--- src/rtl/uart_fifo_mmio.sv ---
// MMIO UART with TX/RX circular FIFOs, optional even/odd parity, sticky error flags
// and a registered level interrupt.
module uart_fifo_mmio #(
  parameter int unsigned FIFO_DEPTH = 8,
  parameter int unsigned BAUD_RESET = 434
) (
  input  logic        clk,
  input  logic        rst,
  input  logic [31:0] data_address,
  input  logic [31:0] data_store,
  output logic [31:0] data_fetch,
  input  logic        data_read,
  input  logic        data_enable,
  input  logic        ser_rx,
  output logic        ser_tx,
  output logic        irq
);
  localparam int unsigned AW = $clog2(FIFO_DEPTH);
  localparam int unsigned CW = AW + 1;
  localparam logic [CW-1:0] FULL = CW'(FIFO_DEPTH);

  typedef enum logic [2:0] {StIdle, StStart, StData, StParity, StStop} state_e;

  logic [15:0]   r_baud;
  logic [4:0]    r_ctrl;
  logic          r_ovr, r_perr, r_ferr, r_drop, r_irq;
  logic [7:0]    r_tx_mem [FIFO_DEPTH];
  logic [7:0]    r_rx_mem [FIFO_DEPTH];
  logic [AW-1:0] r_tx_wp, r_tx_rp, r_rx_wp, r_rx_rp;
  logic [CW-1:0] r_tx_cnt, r_rx_cnt;
  state_e        r_tx_st, r_rx_st;
  logic [15:0]   r_tx_clk, r_tx_div, r_rx_clk, r_rx_div;
  logic [2:0]    r_tx_bit, r_rx_bit;
  logic [7:0]    r_tx_sh, r_rx_sh;
  logic          r_tx_par, r_ser_tx, r_rx_pbit;
  logic          r_rx_s1, r_rx_s2, r_rx_prev;

  logic [4:0] w_off;
  logic       w_rd, w_wr, w_w1c;
  logic       w_tx_empty, w_tx_full, w_rx_empty, w_rx_full, w_tx_busy;
  logic       w_tx_push, w_tx_pop, w_tx_end, w_drop_set;
  logic       w_rx_push, w_rx_pop, w_rx_done, w_rx_pbad, w_rx_good;
  logic       w_ovr_set, w_perr_set, w_ferr_set;
  logic [7:0] w_tx_head, w_rx_head;
  logic       w_unused;

  assign w_off      = data_address[4:0];
  assign w_rd       = data_enable & data_read;
  assign w_wr       = data_enable & ~data_read;
  assign w_w1c      = w_wr & (w_off == 5'h0C);
  assign w_unused   = ^{data_address[31:5], data_store[31:16]};

  assign w_tx_empty = (r_tx_cnt == '0);
  assign w_tx_full  = (r_tx_cnt == FULL);
  assign w_rx_empty = (r_rx_cnt == '0);
  assign w_rx_full  = (r_rx_cnt == FULL);
  assign w_tx_head  = r_tx_mem[r_tx_rp];
  assign w_rx_head  = r_rx_mem[r_rx_rp];
  assign w_tx_busy  = (r_tx_st != StIdle);

  // The transmitter pops the head byte whenever it starts a frame.
  assign w_tx_end   = (r_tx_clk == r_tx_div - 16'd1);
  assign w_tx_pop   = ~w_tx_empty & ((r_tx_st == StIdle) | ((r_tx_st == StStop) & w_tx_end));
  assign w_tx_push  = w_wr & (w_off == 5'h08) & (~w_tx_full | w_tx_pop);
  assign w_drop_set = w_wr & (w_off == 5'h08) & ~w_tx_push;

  assign w_rx_pop   = w_rd & (w_off == 5'h04) & ~w_rx_empty;
  assign w_rx_done  = (r_rx_st == StStop) & (r_rx_clk == r_rx_div);
  assign w_rx_pbad  = r_ctrl[0] & ((^{r_rx_sh, r_rx_pbit}) != r_ctrl[1]);
  assign w_ferr_set = w_rx_done & ~r_rx_s2;
  assign w_perr_set = w_rx_done & r_rx_s2 & w_rx_pbad;
  assign w_rx_good  = w_rx_done & r_rx_s2 & ~w_rx_pbad;
  assign w_rx_push  = w_rx_good & (~w_rx_full | w_rx_pop);
  assign w_ovr_set  = w_rx_good & w_rx_full & ~w_rx_pop;

  assign ser_tx = r_ser_tx;
  assign irq    = r_irq;

  always_ff @(posedge clk or posedge rst) begin
    if (rst) begin
      r_baud <= 16'(BAUD_RESET);
      r_ctrl <= '0;
      r_ovr  <= 1'b0;
      r_perr <= 1'b0;
      r_ferr <= 1'b0;
      r_drop <= 1'b0;
      r_irq  <= 1'b0;
    end else begin
      if (w_wr && w_off == 5'h00) begin
        r_baud <= (data_store[15:0] < 16'd4) ? 16'd4 : data_store[15:0];
      end
      if (w_wr && w_off == 5'h10) r_ctrl <= data_store[4:0];
      // A set event in the same cycle as its W1C keeps the flag set.
      r_ovr  <= w_ovr_set  | (r_ovr  & ~(w_w1c & data_store[4]));
      r_perr <= w_perr_set | (r_perr & ~(w_w1c & data_store[5]));
      r_ferr <= w_ferr_set | (r_ferr & ~(w_w1c & data_store[6]));
      r_drop <= w_drop_set | (r_drop & ~(w_w1c & data_store[10]));
      r_irq  <= (r_ctrl[2] & ~w_rx_empty) | (r_ctrl[3] & w_tx_empty) |
                (r_ctrl[4] & (r_ovr | r_perr | r_ferr | r_drop));
    end
  end

  always_ff @(posedge clk or posedge rst) begin
    if (rst) begin
      r_tx_wp  <= '0;
      r_tx_rp  <= '0;
      r_tx_cnt <= '0;
      r_rx_wp  <= '0;
      r_rx_rp  <= '0;
      r_rx_cnt <= '0;
    end else begin
      if (w_tx_push) r_tx_wp <= r_tx_wp + AW'(1);
      if (w_tx_pop)  r_tx_rp <= r_tx_rp + AW'(1);
      if (w_rx_push) r_rx_wp <= r_rx_wp + AW'(1);
      if (w_rx_pop)  r_rx_rp <= r_rx_rp + AW'(1);
      r_tx_cnt <= r_tx_cnt + CW'(w_tx_push) - CW'(w_tx_pop);
      r_rx_cnt <= r_rx_cnt + CW'(w_rx_push) - CW'(w_rx_pop);
    end
  end

  always_ff @(posedge clk) begin
    if (w_tx_push) r_tx_mem[r_tx_wp] <= data_store[7:0];
    if (w_rx_push) r_rx_mem[r_rx_wp] <= r_rx_sh;
  end

  always_ff @(posedge clk or posedge rst) begin
    if (rst) begin
      r_tx_st  <= StIdle;
      r_tx_clk <= '0;
      r_tx_div <= 16'(BAUD_RESET);
      r_tx_bit <= '0;
      r_tx_sh  <= '0;
      r_tx_par <= 1'b0;
      r_ser_tx <= 1'b1;
    end else if (w_tx_pop) begin
      r_tx_st  <= StStart;
      r_tx_clk <= '0;
      r_tx_div <= r_baud;
      r_tx_sh  <= w_tx_head;
      r_tx_par <= (^w_tx_head) ^ r_ctrl[1];
      r_ser_tx <= 1'b0;
    end else if (r_tx_st != StIdle) begin
      if (!w_tx_end) begin
        r_tx_clk <= r_tx_clk + 16'd1;
      end else begin
        r_tx_clk <= '0;
        case (r_tx_st)
          StStart: begin
            r_tx_st  <= StData;
            r_tx_bit <= '0;
            r_ser_tx <= r_tx_sh[0];
          end
          StData: begin
            if (r_tx_bit == 3'd7) begin
              r_tx_st  <= r_ctrl[0] ? StParity : StStop;
              r_ser_tx <= r_ctrl[0] ? r_tx_par : 1'b1;
            end else begin
              r_tx_bit <= r_tx_bit + 3'd1;
              r_tx_sh  <= {1'b0, r_tx_sh[7:1]};
              r_ser_tx <= r_tx_sh[1];
            end
          end
          StParity: begin
            r_tx_st  <= StStop;
            r_ser_tx <= 1'b1;
          end
          default: begin
            r_tx_st  <= StIdle;
            r_ser_tx <= 1'b1;
          end
        endcase
      end
    end
  end

  // Bit timing counts from 1 on the cycle after the synchronised falling edge.
  always_ff @(posedge clk or posedge rst) begin
    if (rst) begin
      r_rx_s1   <= 1'b1;
      r_rx_s2   <= 1'b1;
      r_rx_prev <= 1'b1;
      r_rx_st   <= StIdle;
      r_rx_clk  <= '0;
      r_rx_div  <= 16'(BAUD_RESET);
      r_rx_bit  <= '0;
      r_rx_sh   <= '0;
      r_rx_pbit <= 1'b0;
    end else begin
      r_rx_s1   <= ser_rx;
      r_rx_s2   <= r_rx_s1;
      r_rx_prev <= r_rx_s2;
      case (r_rx_st)
        StIdle: begin
          if (r_rx_prev && !r_rx_s2) begin
            r_rx_st  <= StStart;
            r_rx_clk <= 16'd1;
            r_rx_div <= r_baud;
          end
        end
        StStart: begin
          if (r_rx_clk == (r_rx_div >> 1)) begin
            r_rx_st  <= r_rx_s2 ? StIdle : StData;
            r_rx_clk <= 16'd1;
            r_rx_bit <= '0;
          end else begin
            r_rx_clk <= r_rx_clk + 16'd1;
          end
        end
        StData: begin
          if (r_rx_clk == r_rx_div) begin
            r_rx_clk <= 16'd1;
            r_rx_sh  <= {r_rx_s2, r_rx_sh[7:1]};
            r_rx_bit <= r_rx_bit + 3'd1;
            if (r_rx_bit == 3'd7) r_rx_st <= r_ctrl[0] ? StParity : StStop;
          end else begin
            r_rx_clk <= r_rx_clk + 16'd1;
          end
        end
        StParity: begin
          if (r_rx_clk == r_rx_div) begin
            r_rx_clk  <= 16'd1;
            r_rx_pbit <= r_rx_s2;
            r_rx_st   <= StStop;
          end else begin
            r_rx_clk <= r_rx_clk + 16'd1;
          end
        end
        default: begin
          if (r_rx_clk == r_rx_div) r_rx_st <= StIdle;
          else r_rx_clk <= r_rx_clk + 16'd1;
        end
      endcase
    end
  end

  always_comb begin
    data_fetch = 32'h0;
    if (w_rd) begin
      case (w_off)
        5'h00:   data_fetch = {16'h0, r_baud};
        5'h04:   data_fetch = {24'h0, w_rx_empty ? 8'h00 : w_rx_head};
        5'h0C:   data_fetch = {21'h0, r_drop, r_ser_tx, r_rx_s2, w_tx_busy, r_ferr, r_perr,
                               r_ovr, w_rx_full, w_rx_empty, w_tx_full, w_tx_empty};
        5'h10:   data_fetch = {27'h0, r_ctrl};
        5'h14:   data_fetch = {16'h0, 8'(r_rx_cnt), 8'(r_tx_cnt)};
        default: data_fetch = 32'h0;
      endcase
    end
  end

endmodule

--- config.mk ---
export PLATFORM = asap7
export DESIGN_NAME = uart_fifo_mmio
export DESIGN_NICKNAME = d
export VERILOG_FILES = /design/src/rtl/uart_fifo_mmio.sv
export SDC_FILE = /design/constraint.sdc
export NUM_CORES = 1
export LEC_CHECK = 0
export BUFFER_PORTS_ARGS = -buffer_cell BUFx2_ASAP7_75t_R
export CAP_MARGIN = 20
export CORE_ASPECT_RATIO = 1.75
export CORE_MARGIN = 1.2
export CORE_UTILIZATION = 35
export CORNER = BC
export CTS_BUF_LIST = BUFx4_ASAP7_75t_R BUFx8_ASAP7_75t_R
export CTS_CLUSTER_SIZE = 30
export DETAILED_ROUTE_END_ITERATION = 16
export PLACE_DENSITY = 0.53
export SYNTH_ARGS = -nofsm -noshare
export SYNTH_HDL_FRONTEND = slang
export SYNTH_SLANG_ARGS = --single-unit
--- constraint.sdc ---
# times in ps, capacitances in fF
create_clock -name clk -period 1080 [get_ports clk]
set_clock_uncertainty 5 [all_clocks]
set_input_delay 162 -clock clk [delete_from_list [all_inputs] [get_ports clk]]
set_output_delay 162 -clock clk [all_outputs]
set_load 1 [all_outputs]
==> impl_results.md, run 1 <==
- Status: finished clean
- Final TNS setup: 0 ps
- Crit path kind: flop to primary output
- Finish-stage setup viols: 0
- Final WL: 4970 um
- First-pass GRT wire length: 7490 um
- Crit path cell chain: INVx1 -> OA211x2 -> OR3x1 -> AND3x1 -> OR3x1 -> AND3x1 -> BUFx2
- Final period utilization: 0.482
- Antenna diodes: 0
- ANT nets after route: 0
- Clock Sink Count: 272
- Die area: 762 um^2
- Dpl cells: 1,957
- RSZ-0062 raised after global routing: no
- Core area: 623 um^2
- Synth Register Bits: 272
- Mapped Cells: 1,621
- Pwr Total: 938 uW
- Worst-Skew Late Latency: 68 ps
- Ys Warns: 1
- IO Pins: 103
- Power per Cell Area: 3940 nW/um^2
- GRT Residual Overflow: 0
- Critical path origin: r_rx_rp[1]
- HP Class: flop to flop
- Highest-count cells in the layout ignoring fill and taps: 168 x INVx1, 158 x NAND2x1, 144 x DFFASRHQNx1, 144 x TIEHIx1
- Setup crit end: data_fetch[2]
- CP Launch Type: flop
- Inserted Clock Buffers: 30
- R2R setup slack: 593 ps
- Crit-path max cell delay: 85 ps
- RR Endpoint: r_tx_mem[2][0]
- VDD IR max: 1.20 mV
- Non-filler cells, final: 2,013
- Clock-pin transition on the worst setup and hold timing paths: 14 ps
- WL/cell: 2.47 um
- Critical path arrival: 354 ps
- Worst r2r path cells: 9
- Fmax: 1.92 GHz
- Hold depth: 1
- IO buf count: 43
- Tmin final: 521 ps
- Commonest non-fill, non-tap cell in the layout: INVx1
- Total Routing Usage GR: 0.0771
- Sequential area share after synthesis: 0.416
- Remaining design rule violation count: 0
- CTS root buf: BUFx8
- Vias after detailed routing: 14,600
- TritonCTS clock tree: done
- Number of max-cap violations: 0
- Placer's final routability congestion estimate: 0.578
- Critical path fanouts, max: 20
- Final Hold Viols: 0
- Fraction of layout cells with a size suffix above 1: 0.298
- Final core utilization: 0.382
- # hold bufs at CTS: 0
- CTS resizes: 0
- CTS H-Tree Depth: 1
- WP data required: 913 ps
- Vias in the first global route: 13,400
- Fin. max-slew vios: 0
- Die Y: 35.6 um
- Synthesized area: 221 um^2
- Worst slew pin tran: 196 ps
- Die width: 21.4 um
- Max_slew headroom: 0.387
- Top_reg_cell synth: DFFASRHQNx1
- Slowest-stage cell, CP: DFFASRHQNx1
- Post-synthesis cell type count: 43
- Syn-to-layout area delta: 7.83%
- Leak Pwr: 0.149 uW
- Largest net degree at the start of global routing: 66
- Clk buf depth: 3
- Drt first pass iters: 4
- Ys async rst share: 0.529
- Drt first-iter violations: 245
- Dpl hpwl: 3600 um
- Reg-to-reg critical path startpoint: r_tx_div[0]
- Num rows: 122
- Initial core utilization: 0.355
- Vias per cell: 7.24
- CP endpoint kind: primary output
- Post-CTS setup repair buffer count: 0
- Layout Nets: 1,816
- Syn_area_per_cell: 0.136 um^2
## state kept, by name, indices dropped and copies added, names as in the netlist, 3 cells and up
| register | cells |
|---|---|
| r_baud | 16 |
| r_ctrl | 5 |
| r_rx_bit | 3 |
| r_rx_clk | 16 |
| r_rx_cnt | 4 |
| r_rx_div | 16 |
| r_rx_mem | 64 |
| r_rx_rp | 3 |
| r_rx_sh | 8 |
| r_rx_st | 3 |
| r_rx_wp | 3 |
| r_tx_bit | 3 |
| r_tx_clk | 16 |
| r_tx_cnt | 4 |
| r_tx_div | 16 |
| r_tx_mem | 64 |
| r_tx_rp | 3 |
| r_tx_sh | 8 |
| r_tx_st | 3 |
| r_tx_wp | 3 |
## power breakdown
part	internal [uW]	switching (uW)
clock	174	147
combinational	103	87.4
sequential	379	48.2
## cell families after synthesis
kind of cell | count (synthesis) | share of synthesized area
other | 2 | 0.000396
buffers and inverters | 283 | 0.0748
adder cells (fa/ha/maj) | 2 | 0.00185
XOR/XNOR | 79 | 0.0575
flip-flops | 272 | 0.416
AND/OR/NAND/NOR | 521 | 0.215
AO/OA/AOI/OAI | 462 | 0.234
## layer usage
metal,wire (um),GRT usage,up-vias,part of all wire
M1,-,-,5559,-
M2,1710,0.154,8353,0.34
M3,2830,0.185,573,0.57
M4,268,0.00941,91,0.054
M5,156,0.0204,0,0.031
M6,0,0,0,0
M7,0,0,-,0
## final cells by class
type,count,area [um^2]
flip-flops and latches,272,91.9
well taps,244,7.12
clock buffers,42,7.13
inverters,167,7.33
repair buffers,50,4.13
tie cells,160,7.00
fillers,3048,384
multi-input cells,1064,112
clock inverters,14,1.18
## stage by stage
step           area (um^2)  worst slack, ps  hold WS, ps
6_report               238              559         26.6
5_1_grt                238              548         27.7
4_1_cts                238              562         26.8
3_5_place_dp           230              585         26.6
3_3_place_gp           229              585         26.2
2_1_floorplan          228              518         25.8
## how the worst min path moves through the flow
stage | end | from | slack [ps]
2_1_floorplan | r_rx_s2 | r_rx_s1 | 26
3_3_place_gp | r_rx_s2 | r_rx_s1 | 26
3_5_place_dp | r_rx_s2 | r_rx_s1 | 27
4_1_cts | r_rx_s2 | r_rx_s1 | 27
5_1_grt | r_rx_s2 | r_rx_s1 | 28
6_report | r_rx_s2 | r_rx_s1 | 27
## critical path: cells and delay by family (launching register included)
kind	cells	cell delay, ps
DFF	1	85
and+or+nand+nor	4	80
buffers and inverters	2	70
AOI/OAI and AO/OA	1	47
## cells in the mapped netlist (20+ instances only)
master / count / area, um^2
AO21x1: 100 / 8.75
AND2x2: 99 / 8.66
AND3x1: 88 / 7.70
OR4x1: 20 / 2.04
XOR2x2: 24 / 3.85
OA211x2: 70 / 8.16
DFFASRHQNx1: 144 / 54.6
NOR2x1: 33 / 2.89
XNOR2x2: 54 / 8.66
NAND2x1: 158 / 13.8
INVx1: 167 / 7.30
OA21x2: 128 / 13.1
AOI21x1: 93 / 10.8
OR3x1: 67 / 5.86
BUFx2: 96 / 7.00
DFFHQNx1: 128 / 37.3
Note: power is estimated with default switching activity, not from simulation.
==> inputs of run 2 (changes only) <==
==> constraint.sdc (replaced) <==
# times in ps, capacitances in fF
create_clock -name clk -period 490 [get_ports clk]
set_clock_uncertainty 5 [all_clocks]
set_input_delay 73.5 -clock clk [delete_from_list [all_inputs] [get_ports clk]]
set_output_delay 73.5 -clock clk [all_outputs]
set_load 1 [all_outputs]
==> run 2 against run 1 <==
Non-clock buffer count grew 8. Worst hold slack lost 16 ps. Total power grew 120%. Combinational power increased by 120%. Clock-buffer cell count increased by 1.
==> impl_results.md, run 2 (same netlist as run 1, synthesis figures left out) <==
- Worst r2r path cells: 9
- IO Pins: 103
- WL/cell: 2.47 um
- Drt first pass iters: 4
- CTS H-Tree Depth: 1
- Antenna diodes: 0
- Worst slew pin tran: 157 ps
- Vias per cell: 7.22
- Placer's final routability congestion estimate: 0.571
- Vias after detailed routing: 14,600
- Total Routing Usage GR: 0.0776
- RR Endpoint: r_tx_mem[3][2]
- Critical path arrival: 331 ps
- Die Y: 35.6 um
- Die area: 762 um^2
- CP Launch Type: flop
- Tmin final: 410 ps
- Number of max-cap violations: 0
- Highest-count cells in the layout ignoring fill and taps: 170 x INVx1, 158 x NAND2x1, 144 x DFFASRHQNx1, 144 x TIEHIx1
- Hold depth: 2
- Max_slew headroom: 0.511
- Final Hold Viols: 0
- Reg-to-reg critical path startpoint: r_tx_div[0]
- Layout Nets: 1,824
- GRT Residual Overflow: 0
- Drt first-iter violations: 270
- RSZ-0062 raised after global routing: no
- Core area: 623 um^2
- Num rows: 122
- Fin. max-slew vios: 0
- Leak Pwr: 0.148 uW
- Power per Cell Area: 8510 nW/um^2
- Hold Path Origin: ser_rx
- Inserted Clock Buffers: 30
- Filler cell count: 3,120
- Status: finished clean
- VDD IR max: 2.41 mV
- CTS resizes: 0
- Finish-stage setup viols: 0
- Fraction of layout cells with a size suffix above 1: 0.300
- WP data required: 412 ps
- Dpl hpwl: 3610 um
- TritonCTS clock tree: done
- Initial core utilization: 0.355
- ANT nets after route: 0
- Clock-pin transition on the worst setup and hold timing paths: 13 ps
- R2R setup slack: 91 ps
- Clock Sink Count: 272
- IO buf count: 43
- Clk buf depth: 3
- Worst-Skew Late Latency: 68 ps
- Critical path fanouts, max: 65
- Largest registers: r_rx_mem (64), r_tx_mem (64)
- Largest net degree at the start of global routing: 66
- First-pass GRT wire length: 7530 um
- HP Class: primary input to flop
- Vias in the first global route: 13,400
- Remaining design rule violation count: 0
- Commonest non-fill, non-tap cell in the layout: INVx1
- Crit path kind: flop to primary output
- Final WL: 4990 um
- CP endpoint kind: primary output
- Hold path endpoint: r_rx_s1
- Final hold slack: 10.7 ps
- Syn-to-layout area delta: 7.67%
- Final TNS setup: 0 ps
- CTS root buf: BUFx8
- Die width: 21.4 um
- Fmax: 2.44 GHz
- Final period utilization: 0.836
run 2: cell count changes in the layout (fill, tap and decap cells not counted), moves of 2 or more:
cell	delta
BUFx4	+8
BUFx8	-7
BUFx3	+6
BUFx6f	+3
INVx1	+2
run 2: layout make-up:
type,instances,area [um^2],area share
Multi-Input combinational cell,1064,112,0.472
Sequential cell,272,91.9,0.387
Inverter,167,7.33,0.0308
Tap cell,244,7.12,0.0299
Tie cell,160,7.00,0.0294
Clock buffer,43,6.72,0.0283
Timing Repair Buffer,58,4.61,0.0194
Clock inverter,13,0.758,0.00319
run 2: through the flow:
stage / area, um^2 / power, uW / setup WS (ps) / cells / util
after detailed placement: 230 / 1380 / 94.6 / 1964 / 0.370
after floorplan: 228 / 1330 / 16.6 / 1779 / -
final: 238 / 2020 / 80.2 / 2021 / 0.382
after global placement: 230 / 1380 / 97.8 / 1964 / 0.370
after global routing: 238 / 2090 / 70.0 / 2021 / 0.382
after CTS: 238 / 2040 / 81.2 / 2021 / 0.382
run 2: what timing repair did:
item                                   4_1_cts  5_1_grt
hold buffers                                 1        0
endpoints found under the hold margin        1        0
setup buffers                                0        0
run 2: worst max-delay path: stages, from the launching register on:
cell and delay (ps):
DFFASRHQNx1 40, BUFx3 57, NAND2x1 10, OA211x2 32
OR3x1 27, AND3x1 16, OR3x1 27, AND3x1 17
BUFx2 14
run 2: power by group:
part | switching [uW] | internal [uW]
registers | 103 | 835
clock network | 310 | 355
logic | 195 | 227
total | 607 | 1420
run 2: worst max path at each step:
stage,start,endpoint
after floorplan,rst,r_baud[1]
after global placement,r_tx_div[0],r_tx_mem[3][4]
after detailed placement,r_tx_div[0],r_tx_mem[3][1]
after CTS,r_rx_rp[0],data_fetch[2]
after global routing,r_rx_rp[0],data_fetch[2]
final,r_rx_rp[0],data_fetch[0]
run 2: routing by layer:
layer | routed length, um | global-route usage
M4 | 273 | 0.0109
M5 | 129 | 0.0177
M2 | 1740 | 0.155
M3 | 2840 | 0.187
M6 | 0 | 0
M7 | 0 | 0
